$ cat config.mk
export PLATFORM = asap7
export DESIGN_NAME = pmu_level_arbiter
export DESIGN_NICKNAME = d
export VERILOG_FILES = /design/src/rtl/pmu_pkg.sv /design/src/rtl/pmu_rr_arbiter.sv /design/src/rtl/pmu_level_arbiter.sv
export SDC_FILE = /design/constraint.sdc
export NUM_CORES = 1
export LEC_CHECK = 0
export ABC_AREA = 1
export BUFFER_PORTS_ARGS = -buffer_cell BUFx2_ASAP7_75t_R
export CORE_MARGIN = 0.75
export CORE_UTILIZATION = 50
export CORNER = TC
export CTS_BUF_LIST = BUFx8_ASAP7_75t_R
export DETAILED_ROUTE_END_ITERATION = 7
export GPL_TIMING_DRIVEN = 0
export PLACE_DENSITY = 0.83
export SYNTH_ARGS = -nofsm -noshare
export SYNTH_HDL_FRONTEND = slang
export SYNTH_SLANG_ARGS = --single-unit
$ cat constraint.sdc
# times in ps, capacitances in fF
create_clock -name clk -period 480 [get_ports clk]
set_input_delay 48 -clock clk [delete_from_list [all_inputs] [get_ports clk]]
set_output_delay 48 -clock clk [all_outputs]
set_load 1 [all_outputs]
$ cat src/rtl/pmu_pkg.sv
// Shared definitions for the PMU level-change arbiter: FSM encoding and
// default level-code parameters.
package pmu_pkg;

    localparam int             LEVEL_W_DEF     = 3;
    localparam logic [2:0]     MAX_LEVEL_DEF   = 3'b111;
    localparam logic [2:0]     RESET_LEVEL_DEF = 3'b101;

    typedef enum logic [1:0] {
        ST_IDLE   = 2'd0,
        ST_ISSUE  = 2'd1,
        ST_SETTLE = 2'd2,
        ST_ACK    = 2'd3
    } pmu_state_e;

endpackage

$ cat src/rtl/pmu_rr_arbiter.sv
// Round-robin grant: picks the first set request at or after the pointer,
// wrapping from N_REQ-1 back to 0.
module pmu_rr_arbiter #(
    parameter int N_REQ = 4,
    parameter int IDX_W = (N_REQ > 1) ? $clog2(N_REQ) : 1
) (
    input  logic [N_REQ-1:0] i_req,
    input  logic [IDX_W-1:0] i_ptr,
    output logic [N_REQ-1:0] o_grant,
    output logic [IDX_W-1:0] o_idx,
    output logic             o_any
);

    int               w_sum;
    logic [IDX_W-1:0] w_scan;

    // NOTE: every output of a combinational block gets a default first so no
    // path through the block leaves a value held, which would infer a latch.
    always_comb begin
        o_grant = '0;
        o_idx   = '0;
        o_any   = 1'b0;
        w_sum   = 0;
        w_scan  = '0;
        for (int k = 0; k < N_REQ; k++) begin
            w_sum = int'(i_ptr) + k;
            if (w_sum >= N_REQ) begin
                w_sum = w_sum - N_REQ;
            end
            w_scan = IDX_W'(w_sum);
            if (!o_any && i_req[w_scan]) begin
                o_any           = 1'b1;
                o_grant[w_scan] = 1'b1;
                o_idx           = w_scan;
            end
        end
    end

endmodule

$ cat src/rtl/pmu_level_arbiter.sv
// Serialises level-change requests from several requesters onto the single
// change-level port of the power manager, waiting a settle time after each.
module pmu_level_arbiter
    import pmu_pkg::*;
#(
    parameter int                 N_REQ         = 4,
    parameter int                 LEVEL_W       = LEVEL_W_DEF,
    parameter logic [LEVEL_W-1:0] MAX_LEVEL     = LEVEL_W'(MAX_LEVEL_DEF),
    parameter logic [LEVEL_W-1:0] RESET_LEVEL   = LEVEL_W'(RESET_LEVEL_DEF),
    parameter int                 SETTLE_CYCLES = 16
) (
    input  logic                     clk,
    input  logic                     reset,
    input  logic [N_REQ-1:0]         req_valid,
    input  logic [N_REQ*LEVEL_W-1:0] req_level,
    output logic [N_REQ-1:0]         req_ack,
    output logic                     change_level_flag,
    output logic [LEVEL_W-1:0]       change_level,
    output logic [LEVEL_W-1:0]       current_level,
    output logic                     busy
);

    localparam int IDX_W = (N_REQ > 1) ? $clog2(N_REQ) : 1;
    localparam int CNT_W = (SETTLE_CYCLES > 1) ? $clog2(SETTLE_CYCLES) : 1;

    pmu_state_e         r_state;
    pmu_state_e         w_next_state;
    logic [IDX_W-1:0]   r_ptr;
    logic [N_REQ-1:0]   r_grant;
    logic [LEVEL_W-1:0] r_current_level;
    logic [CNT_W-1:0]   r_cnt;

    logic [N_REQ-1:0]   w_grant;
    logic [IDX_W-1:0]   w_idx;
    logic               w_any;
    logic [LEVEL_W-1:0] w_req_lvl;
    logic [LEVEL_W-1:0] w_clamped;

    pmu_rr_arbiter #(
        .N_REQ (N_REQ),
        .IDX_W (IDX_W)
    ) u_rr (
        .i_req   (req_valid),
        .i_ptr   (r_ptr),
        .o_grant (w_grant),
        .o_idx   (w_idx),
        .o_any   (w_any)
    );

    assign w_req_lvl = req_level[int'(w_idx)*LEVEL_W +: LEVEL_W];
    assign w_clamped = (w_req_lvl > MAX_LEVEL) ? MAX_LEVEL : w_req_lvl;

    always_comb begin
        w_next_state = r_state;
        unique case (r_state)
            ST_IDLE: begin
                if (w_any) begin
                    w_next_state = (w_clamped == r_current_level) ? ST_ACK : ST_ISSUE;
                end
            end
            ST_ISSUE:  w_next_state = ST_SETTLE;
            ST_SETTLE: begin
                if (r_cnt == '0) begin
                    w_next_state = ST_ACK;
                end
            end
            ST_ACK:    w_next_state = ST_IDLE;
            default:   w_next_state = ST_IDLE;
        endcase
    end

    // NOTE: sequential state uses non-blocking assignments so every register
    // samples pre-edge values, independent of statement order.
    always_ff @(posedge clk or negedge reset) begin
        if (!reset) begin
            r_state         <= ST_IDLE;
            r_ptr           <= '0;
            r_grant         <= '0;
            r_current_level <= RESET_LEVEL;
            r_cnt           <= '0;
        end else begin
            r_state <= w_next_state;
            if (r_state == ST_IDLE && w_any) begin
                r_grant <= w_grant;
                r_ptr   <= (w_idx == IDX_W'(N_REQ-1)) ? '0 : w_idx + IDX_W'(1);
                // The new level is visible during ISSUE, alongside the strobe.
                if (w_clamped != r_current_level) begin
                    r_current_level <= w_clamped;
                end
            end
            if (r_state == ST_ISSUE) begin
                r_cnt <= CNT_W'(SETTLE_CYCLES - 1);
            end else if (r_state == ST_SETTLE && r_cnt != '0) begin
                r_cnt <= r_cnt - CNT_W'(1);
            end
        end
    end

    assign req_ack           = (r_state == ST_ACK) ? r_grant : '0;
    assign change_level_flag = (r_state == ST_ISSUE);
    assign current_level     = r_current_level;
    assign change_level      = r_current_level;
    assign busy              = (r_state != ST_IDLE);

endmodule

==> implementation parameters, run 1 <==
Parameter                              Value

Run status
  Status    finished clean

Clock network
  Number of sinks driven by the clock tree    15
  Clock buffer count from CTS    3
  Maximum root-to-sink buffer count    2
  Clk root buf    BUFx8
  TritonCTS clock tree    built
  Clock slew seen by the registers of the worst setup and hold paths    13 ps
  H-tree levels    1
  Post-cts sizing count    0
  Clock latency on the worst-skew pair    44 ps

STA
  Max Slew Vio Count    0
  Final setup margin    27.6 ps
  Setup TNS Final    0 ps
  Count of final hold-check violations    0
  Worst relative slew slack    66.4%
  RSZ-0062 raised after global routing    no
  Setup violation total in the final timing report    0
  Post-route fraction of the period consumed by the critical path    94.2%
  Final hold slack    9.79 ps
  Least-Margin Pin Slew    107 ps
  Achievable Freq    2210 MHz
  Final setup skew    1.67 ps
  Final Critical Period    452 ps

Yosys
  Average size of a mapped cell    0.116 sq um
  Compound-gate portion of the synthesized area    27.5%
  Synthesis-stage register bit count    15
  Netlist Area Pre-Place    24.1 sq um
  Count of unique library cells instantiated by Yosys    28
  Cells after synthesis    208
  Share of the synthesized netlist area taken by xor and xnor gates    1.33%
  Post-synthesis adder-cell area fraction    0%
  Cell types with the largest area share after synthesis    DFFASRHQNx1 24%, OAI21x1 14%, NOR2x1 9.4%, AOI21x1 7.7%, NAND2x1 7.6%
  Main combinational cell family by area after synthesis    simple AND/OR/NAND/NOR gates
  Post-synth top area cell    DFFASRHQNx1
  Simple-gate area share of the yosys netlist    36.9%
  Register area share after synthesis    23.6%
  Count of warnings emitted by yosys    1
  Portion of synthesized cell area occupied by the leading cell type    23.6%

Setup path
  Critical-path maximum fanout    9
  Arrival time of the worst setup path    478 ps
  Kind of launch point of the worst setup path    flop
  Crit path required time    506 ps
  Worst-path cell with the longest stage delay    DFFASRHQNx1
  Crit path buf inv count    5
  CP Cell Sequence    BUFx6f > INVx5 > NAND2x1 > AOI21x1 > NOR2x1 > INVx2 > OAI21x1 > INVx2 > OAI21x1 > INVx1 > NOR2x1 > OAI21x1 > NAND2x1 > NOR2x1 > AOI21x1 > NAND2x1 > NAND2x2
  Critical path endpoint category    flop
  Top delay family on crit path    compound AO/OA/AOI/OAI gates
  WS Path Type    flop to flop
  Delay of the slowest cell on the worst path    58 ps

Detailed routing
  Average wire length per cell after detail routing    1.33 microns
  DRC Markers    0
  Total Wirelength    409 microns
  Iter 0 DRT Violations    39
  Mean number of vias per cell    5.87
  Number of iterations in the first detailed-routing pass    2
  Total number of vias    1802
  Antenna-violating nets left    0

Floorplan
  Initial standard-cell utilization of the core    51.7%
  Die Area    71.3 sq um
  Area of the core    46.7 sq um
  I/O pin cnt    30
  Site row count    25
  Height of the die    8.44 microns
  Die X-Extent    8.44 microns

Flow run
  Total of max-cap violations    0

Global route
  Pin count of the biggest net entering global routing    16
  Overall Global Routing Usage    7.73%
  First-pass GRT wire length    708 microns
  Vias in the first global route    1757
  Total grt overflow    0

Hold path
  Hold Path Class    input port to asynchronous set/reset pin

Placement
  Placed wire-length estimate    345 microns
  Buffers added on ports    29
  Setup slack after placement    7.31 ps
  Final weighted congestion in routability-driven placement    0.530

Layout
  Inserted Diodes    0
  Post-layout nets    276
  Area Overhead vs Synth    20.9%
  Register area    5.69 sq um
  Proportion of layout cells with a drive suffix above 1    25.7%
  Multi-input combinational cell area    15.8 sq um
  Layout fillers    265
## layout by cell type, fill, tap and decap left out
| master | count |
|---|---|
| BUFx2 | 32 |
| OAI21x1 | 29 |
| BUFx12f | 1 |
| AO22x1 | 1 |
| NOR3x1 | 3 |
| BUFx8 | 3 |
| INVx2 | 3 |
| NAND2x2 | 6 |
| XNOR2x2 | 1 |
| AO21x1 | 8 |
| OR3x1 | 2 |
| INVx5 | 1 |
| XOR2x2 | 1 |
| BUFx3 | 1 |
| AO221x1 | 1 |
| OR4x1 | 1 |
| AOI21x1 | 16 |
| OA21x2 | 4 |
| AND2x2 | 4 |
| AND2x4 | 2 |
| NAND3x1 | 6 |
| TIEHIx1 | 15 |
| NOR2x1 | 26 |
| NAND2x1 | 21 |
| DFFASRHQNx1 | 15 |
| INVx1 | 36 |
| BUFx6f | 3 |
| AND3x1 | 11 |
| NOR2x2 | 4 |
## final cells by class
cell class                 instances  share of cell area (%)
multi-input combinational        147                    54.4
sequential                        15                    19.5
timing repair buffer              31                    8.25
inverter                          39                    6.20
tap                               50                    5.00
buffer                             6                    2.45
tie                               15                    2.25
clock buffer                       3                    1.80
clock inverter                     1                   0.150
## kinds of logic after synthesis
group,after synthesis
other,1
AOI/OAI and AO/OA,59
xor gates and xnor gates,2
DFF,15
and+or+nand+nor,86
buffers and inverters,45
## Yosys cell counts (all sizes together)
| cell | instances |
|---|---|
| INV | 39 |
| NOR2 | 30 |
| OAI21 | 29 |
| NAND2 | 27 |
| AOI21 | 16 |
| DFFASRHQN | 15 |
| AND3 | 11 |
| AO21 | 8 |
| AND2 | 6 |
| BUF | 6 |
| NAND3 | 6 |
| OA21 | 4 |
| NOR3 | 3 |
| OR3 | 2 |
| AO221 | 1 |
| AO22 | 1 |
| OR4 | 1 |
| TIEHI | 1 |
| XNOR2 | 1 |
| XOR2 | 1 |
## worst register-to-register path: stages, from the launching register on
cell and delay [ps]:
DFFASRHQNx1 58, BUFx6f 26, INVx5 15, NAND2x1 20
AOI21x1 20, NOR2x1 26, INVx2 21, OAI21x1 57
INVx2 38, OAI21x1 27, INVx1 14, NOR2x1 19
OAI21x1 13, NAND2x1 21, NOR2x1 15, AOI21x1 15
NAND2x1 17, NAND2x2 12
## worst paths after layout
check | start | endpoint | slack (ps) | depth (start not counted)
max in group asynchronous | reset | change_level[0] | 431 | 1
min reg2reg | r_cnt[2] | r_cnt[2] | 58 | 1
max reg2reg | r_ptr[0] | change_level[2] | 28 | 17
min | reset | r_state[1] | 10 | 1
min in group clk | r_cnt[2] | r_cnt[2] | 58 | 1
max | r_ptr[0] | change_level[2] | 28 | 17
## metal layers
metal	global-route usage [%]	vias up	routed length (microns)
M1	-	746	-
M2	17.5	959	158
M3	16.3	79	210
M4	1.14	18	26
M5	2.34	0	13
M6	0	0	0
M7	0	-	0
## state kept, by name, indices dropped and copies added, names as in the netlist
name,cells
change_level,3
r_state,2
r_ptr,2
r_grant,4
r_cnt,4
## metrics by stage
stage / instances / cell area [sq um] / util [%]
2_1_floorplan: 222 / 24.7 / -
3_3_place_gp: 301 / 28.3 / 60.6
3_5_place_dp: 301 / 28.3 / 60.6
4_1_cts: 305 / 28.9 / 61.8
5_1_grt: 307 / 29.1 / 62.5
6_report: 307 / 29.1 / 62.5
## what timing repair did
| action | in CTS | in global routing |
|---|---|---|
| setup endpoints to repair | 0 | 2 |
| setup buffers | 0 | 2 |
| hold buffers | 0 | 0 |
Power of run 1 is left out: the tool's default activity adds up to more than one toggle a clock period on the data nets, which glitch-free logic cannot reach.
==> run 2: changes to the inputs <==
Settings changed: ABC_AREA 1 to not set, PLACE_DENSITY 0.83 to 0.86.
==> run 2 against run 1 <==
Effect of this change:
- core utilization increased by 5.2 points
- area after synthesis shrank 33%
- final cell count fell by 30%
- sequential share of layout area up 8.0 points
- register-to-register slack improved by 130 ps
- count of clock-buffer cells in the layout unchanged
- global-route usage up 0.67 points
- highest routed layer unchanged
==> implementation parameters, run 2 <==
Parameter                              Value

Layout
  Inserted Diodes    0
  Leading cell type in the layout, fill and taps excluded    BUFx2
  Final Core Density    67.6%
  Highest-count cells in the layout ignoring fill and taps    36 x BUFx2, 18 x INVx1, 15 x DFFASRHQNx1, 15 x TIEHIx1
  Proportion of layout cells with a drive suffix above 1    44.8%
  Layout fillers    168
  Post-layout nets    193
  Area Overhead vs Synth    27.5%

Power
  Total design power    287 uW
  Power density relative to cell area    13900 nW/um^2
  Worst voltage drop across the vdd grid    6.84 mV
  Total leakage power    14.1 nW

Detailed routing
  Total Wirelength    321 microns
  Antenna-violating nets left    0
  Iter 0 DRT Violations    29
  Number of iterations in the first detailed-routing pass    3
  Total number of vias    1335
  DRC Markers    0
  Average wire length per cell after detail routing    1.50 microns
  Mean number of vias per cell    6.24

Yosys
  Cells after synthesis    127
  Cell types with the largest area share after synthesis    DFFASRHQNx1 35%, OA211x2 10%, AO21x1 7.5%, INVx1 4.6%, OR3x1 4.3%
  Post-synth top area cell    DFFASRHQNx1
  Register area share after synthesis    35.0%
  Dominant cell by count in the synthesized netlist    INVx1
  Netlist Area Pre-Place    16.2 sq um
  Share of flip-flops with an asynchronous set or reset    100%
  Synth Flop Type    DFFASRHQNx1
  Count of unique library cells instantiated by Yosys    27
  Synthesis-stage register bit count    15
  Portion of synthesized cell area occupied by the leading cell type    35.0%
  Average size of a mapped cell    0.128 sq um
  Count of warnings emitted by yosys    1
  Leading post-synthesis cells by instance count    17 x INVx1, 15 x DFFASRHQNx1, 14 x AO21x1, 14 x OA211x2, 8 x OR3x1

Setup path
  Critical-path maximum fanout    10
  Top delay family on crit path    compound AO/OA/AOI/OAI gates
  Worst-path cell with the longest stage delay    DFFASRHQNx1
  Crit path buf inv count    0
  Kind of launch point of the worst setup path    flop
  Critical path endpoint category    flop
  CP Cell Sequence    OA211x2 > OAI21x1 > AO21x1 > XNOR2x2 > OA211x2 > AO32x1
  Crit path required time    519 ps
  WS Path Type    flop to flop
  Delay of the slowest cell on the worst path    86 ps
  Reg2reg setup slack    154 ps
  Most repeated library cell on the critical path    OA211x2
  Arrival time of the worst setup path    364 ps

STA
  Achievable Freq    3070 MHz
  Final setup skew    1.23 ps
  Max Slew Vio Count    0
  Final hold slack    9.32 ps
  Final setup margin    154 ps
  Post-route fraction of the period consumed by the critical path    67.9%
  RSZ-0062 raised after global routing    no
  Setup violation total in the final timing report    0
  Setup TNS Final    0 ps
  Final Critical Period    326 ps
  Least-Margin Pin Slew    78.2 ps
  Worst relative slew slack    75.5%
  Count of final hold-check violations    0

Placement
  Buffers added on ports    29
  Placed wire-length estimate    260 microns
  Final weighted congestion in routability-driven placement    0.515
  Setup slack after placement    157 ps

Flow run
  Total of max-cap violations    0

Clock network
  Post-cts sizing count    0
  Number of sinks driven by the clock tree    15
  Post-CTS Hold Buffers    0
  Maximum root-to-sink buffer count    2
  Setup repair bufs after CTS    0
  Clock buffer count from CTS    3
  Clock slew seen by the registers of the worst setup and hold paths    13 ps
  TritonCTS clock tree    built
  H-tree levels    1
  Clock latency on the worst-skew pair    43 ps
  Clk root buf    BUFx8

Floorplan
  Site row count    20
  Area of the core    30.6 sq um
  Height of the die    7.20 microns
  Die X-Extent    7.20 microns
  Die Area    51.8 sq um
  I/O pin cnt    30
  Initial standard-cell utilization of the core    53.0%

Hold path
  Hold Path Class    input port to asynchronous set/reset pin

Global route
  Overall Global Routing Usage    8.40%
  Total grt overflow    0
  First-pass GRT wire length    554 microns
  Vias in the first global route    1315
  Pin count of the biggest net entering global routing    16

Run status
  Status    finished clean
-- run 2: cell types whose count changed after synthesis, moves of 7 or more --
cell     before  now
NOR2x1       26    4
INVx1        35   17
OA211x2       0   14
AND3x1       11    3
NAND2x1      21    5
OAI21x1      29    3
AOI21x1      16    1
OR2x2         0    7
-- run 2: routing by layer --
| layer | wire (microns) | part of all wire (%) | up-vias | GRT usage, % |
|---|---|---|---|---|
| M1 | - | - | 522 | - |
| M2 | 117 | 36 | 733 | 16.7 |
| M3 | 168 | 52 | 66 | 17.9 |
| M4 | 20 | 6.2 | 14 | 2.15 |
| M5 | 13 | 4.0 | 0 | 4.10 |
| M6 | 0 | 0 | 0 | 0 |
| M7 | 0 | 0 | - | 0 |
-- run 2: stage by stage --
stage	instances	cell area, sq um
after floorplan	141	16.9
final	214	20.7
after CTS	214	20.7
after global placement	210	20.1
after detailed placement	210	20.1
after global routing	214	20.7
-- run 2: worst paths after layout --
path,from,to,cells past startpoint
worst max-delay path,r_ptr[1],r_state[1],6
worst min-delay path,reset,r_ptr[1],1
worst max register to register,r_ptr[1],r_state[1],6
worst min register to register,r_grant[3],r_grant[3],1
max in group asynchronous,reset,change_level[0],1
min in group clk,req_valid[0],r_grant[0],3
-- run 2: power by group --
| part | leakage [nW] | internal, mW | switching, mW |
|---|---|---|---|
| Clock | 0.742 | 0.0216 | 0.0119 |
| Combinational | 10.8 | 0.0915 | 0.0778 |
| Sequential | 2.64 | 0.0635 | 0.0206 |
| Total | 14.1 | 0.176 | 0.110 |
-- run 2: kinds of logic (layout without fill, tap and decap cells) --
| kind of cell | Yosys count | after routing | synth area share (%) |
|---|---|---|---|
| other | 1 | 15 | 0.269 |
| buffers and inverters | 24 | 57 | 7.72 |
| adders and majority gates | 1 | 1 | 0.808 |
| and+or+nand+nor | 39 | 39 | 23.7 |
| xor gates and xnor gates | 4 | 4 | 3.95 |
| DFF | 15 | 15 | 35.0 |
| AOI/OAI and AO/OA | 43 | 43 | 28.5 |
-- run 2: layout make-up --
class / instances / area [sq um] / area share (%)
clock buffer: 3 / 0.525 / 2.54
tie: 15 / 0.656 / 3.17
clock inverter: 1 / 0.0437 / 0.211
timing repair buffer: 29 / 2.11 / 10.2
multi-input combinational: 87 / 9.26 / 44.7
sequential: 15 / 5.69 / 27.5
buffer: 7 / 0.510 / 2.46
tap: 40 / 1.17 / 5.63
inverter: 17 / 0.744 / 3.59
Note: power is estimated with default switching activity, not from simulation.
==> run 3: changes to the inputs <==
Clock period 480 ps to 340 ps, I/O delays scaled along.
==> run 3 against run 2 <==
Effect of this change:
- final cell count is 0.47% higher
- core utilization is 0.24 points higher
- via count is 0.22% lower
- total power is 41% higher
- sequential power is 42% higher
- critical path depth stayed put
- critical path type unchanged
- largest power group unchanged
- highest routed layer unchanged
==> implementation parameters, run 3 (synthesized netlist as in run 2, its figures left out) <==
Parameter                              Value

Detailed routing
  Number of iterations in the first detailed-routing pass    3
  Total Wirelength    318 microns
  Total number of vias    1332
  DRC Markers    0
  Iter 0 DRT Violations    30
  Mean number of vias per cell    6.20
  Antenna-violating nets left    0
  Average wire length per cell after detail routing    1.48 microns

Setup path
  Start point of the critical path    r_ptr[1]
  Critical-path maximum fanout    10
  Reg2reg setup slack    14 ps
  Kind of launch point of the worst setup path    flop
  Reg-to-Reg End    r_state[1]
  Critical path endpoint category    flop
  Arrival time of the worst setup path    365 ps
  Path depth of the worst reg2reg path    6
  Worst R2R Start    r_ptr[1]
  WS Path Type    flop to flop
  Crit path required time    379 ps

Run status
  Status    finished clean

Power
  Worst voltage drop across the vdd grid    9.65 mV
  Internal Dissipation    249 uW
  Power density relative to cell area    19500 nW/um^2
  Sequential share of power    29.3%
  Total leakage power    14.2 nW
  Gate power share    59.0%
  Total design power    405 uW
  Clock Power Share    11.7%
  Switch Pwr    156 uW
  Switching power as a share of total power    38.4%

Flow run
  Total of max-cap violations    0

Layout
  Proportion of layout cells with a drive suffix above 1    45.1%
  Final Core Density    67.9%
  Inserted Diodes    0
  Post-layout nets    194
  Final cell count without fillers    215
  Area Overhead vs Synth    27.9%
  Leading cell type in the layout, fill and taps excluded    BUFx2
  Layout fillers    167
  Highest-count cells in the layout ignoring fill and taps    37 x BUFx2, 18 x INVx1, 15 x DFFASRHQNx1, 15 x TIEHIx1
  Final instance area    20.8 sq um

Global route
  First-pass GRT wire length    555 microns
  Overall Global Routing Usage    8.42%
  Total grt overflow    0
  Pin count of the biggest net entering global routing    16
  Vias in the first global route    1325

Floorplan
  Height of the die    7.20 microns
  I/O pin cnt    30
  Die X-Extent    7.20 microns
  Initial standard-cell utilization of the core    53.0%
  Die Area    51.8 sq um
  Site row count    20
  Area of the core    30.6 sq um

STA
  Post-route fraction of the period consumed by the critical path    96.0%
  RSZ-0062 raised after global routing    no
  Final hold slack    11.0 ps
  Setup TNS Final    0 ps
  Final setup skew    1.35 ps
  Achievable Freq    3060 MHz
  Least-Margin Pin Slew    78.3 ps
  Max Slew Vio Count    0
  Final Critical Period    326 ps
  Setup violation total in the final timing report    0
  Final setup margin    13.7 ps
  Count of final hold-check violations    0
  Worst relative slew slack    75.5%

Clock network
  Clock buffer count from CTS    3
  Number of sinks driven by the clock tree    15
  Clock slew seen by the registers of the worst setup and hold paths    13 ps
  H-tree levels    1
  Clk root buf    BUFx8
  TritonCTS clock tree    built
  Clock latency on the worst-skew pair    43 ps
  Maximum root-to-sink buffer count    2

Placement
  Final weighted congestion in routability-driven placement    0.515
  Placed instance area    20.1 sq um
  Buffers added on ports    29
  Dpl cells    210
  Placed wire-length estimate    260 microns
  Setup slack after placement    16.7 ps

Hold path
  Hold Path Class    input port to asynchronous set/reset pin
[run 3: what timing repair did]
| action | 4_1_cts | 5_1_grt |
|---|---|---|
| gates resized for setup | 0 | 0 |
| setup buffers | 0 | 0 |
| endpoints found under the hold margin | 13 | 0 |
| hold buffers | 1 | 0 |
| setup endpoints to repair | 0 | 0 |
[run 3: layout make-up]
cell class / count / area, sq um / share of cell area (%)
Multi-Input combinational cell: 87 / 9.26 / 44.6
Clock buffer: 3 / 0.525 / 2.53
Tie cell: 15 / 0.656 / 3.16
Buffer: 7 / 0.510 / 2.46
Sequential cell: 15 / 5.69 / 27.4
Inverter: 17 / 0.744 / 3.58
Clock inverter: 1 / 0.0437 / 0.211
Tap cell: 40 / 1.17 / 5.61
Timing Repair Buffer: 30 / 2.19 / 10.5
[run 3: worst max path at each step]
stage / cells past startpoint / endpoint / slack, ps
after floorplan: 6 / r_state[1] / 36
after global placement: 6 / r_state[1] / 21
after detailed placement: 6 / r_state[1] / 17
after CTS: 6 / r_state[1] / 16
after global routing: 6 / r_state[1] / 5
final: 6 / r_state[1] / 14
[run 3: worst max-delay path: stages, from the launching register on]
cell	delay, ps
DFFASRHQNx1	86
OA211x2	54
OAI21x1	45
AO21x1	35
XNOR2x2	36
OA211x2	31
AO32x1	30
[run 3: routing by layer]
metal / global-route usage [%] / vias up / wire [microns]
M1: - / 524 / -
M2: 16.8 / 726 / 118
M3: 17.9 / 68 / 164
M4: 1.98 / 14 / 20
M5: 4.35 / 0 / 15
M6: 0 / 0 / 0
M7: 0 / - / 0
[run 3: power by group through the flow]
stage | sequential [mW] | combinational [mW] | clock, mW
2_1_floorplan | 0.115 | 0.198 | 0
3_3_place_gp | 0.118 | 0.233 | 0
3_5_place_dp | 0.118 | 0.239 | 0
4_1_cts | 0.118 | 0.240 | 0.0477
5_1_grt | 0.120 | 0.252 | 0.0494
6_report | 0.119 | 0.239 | 0.0472
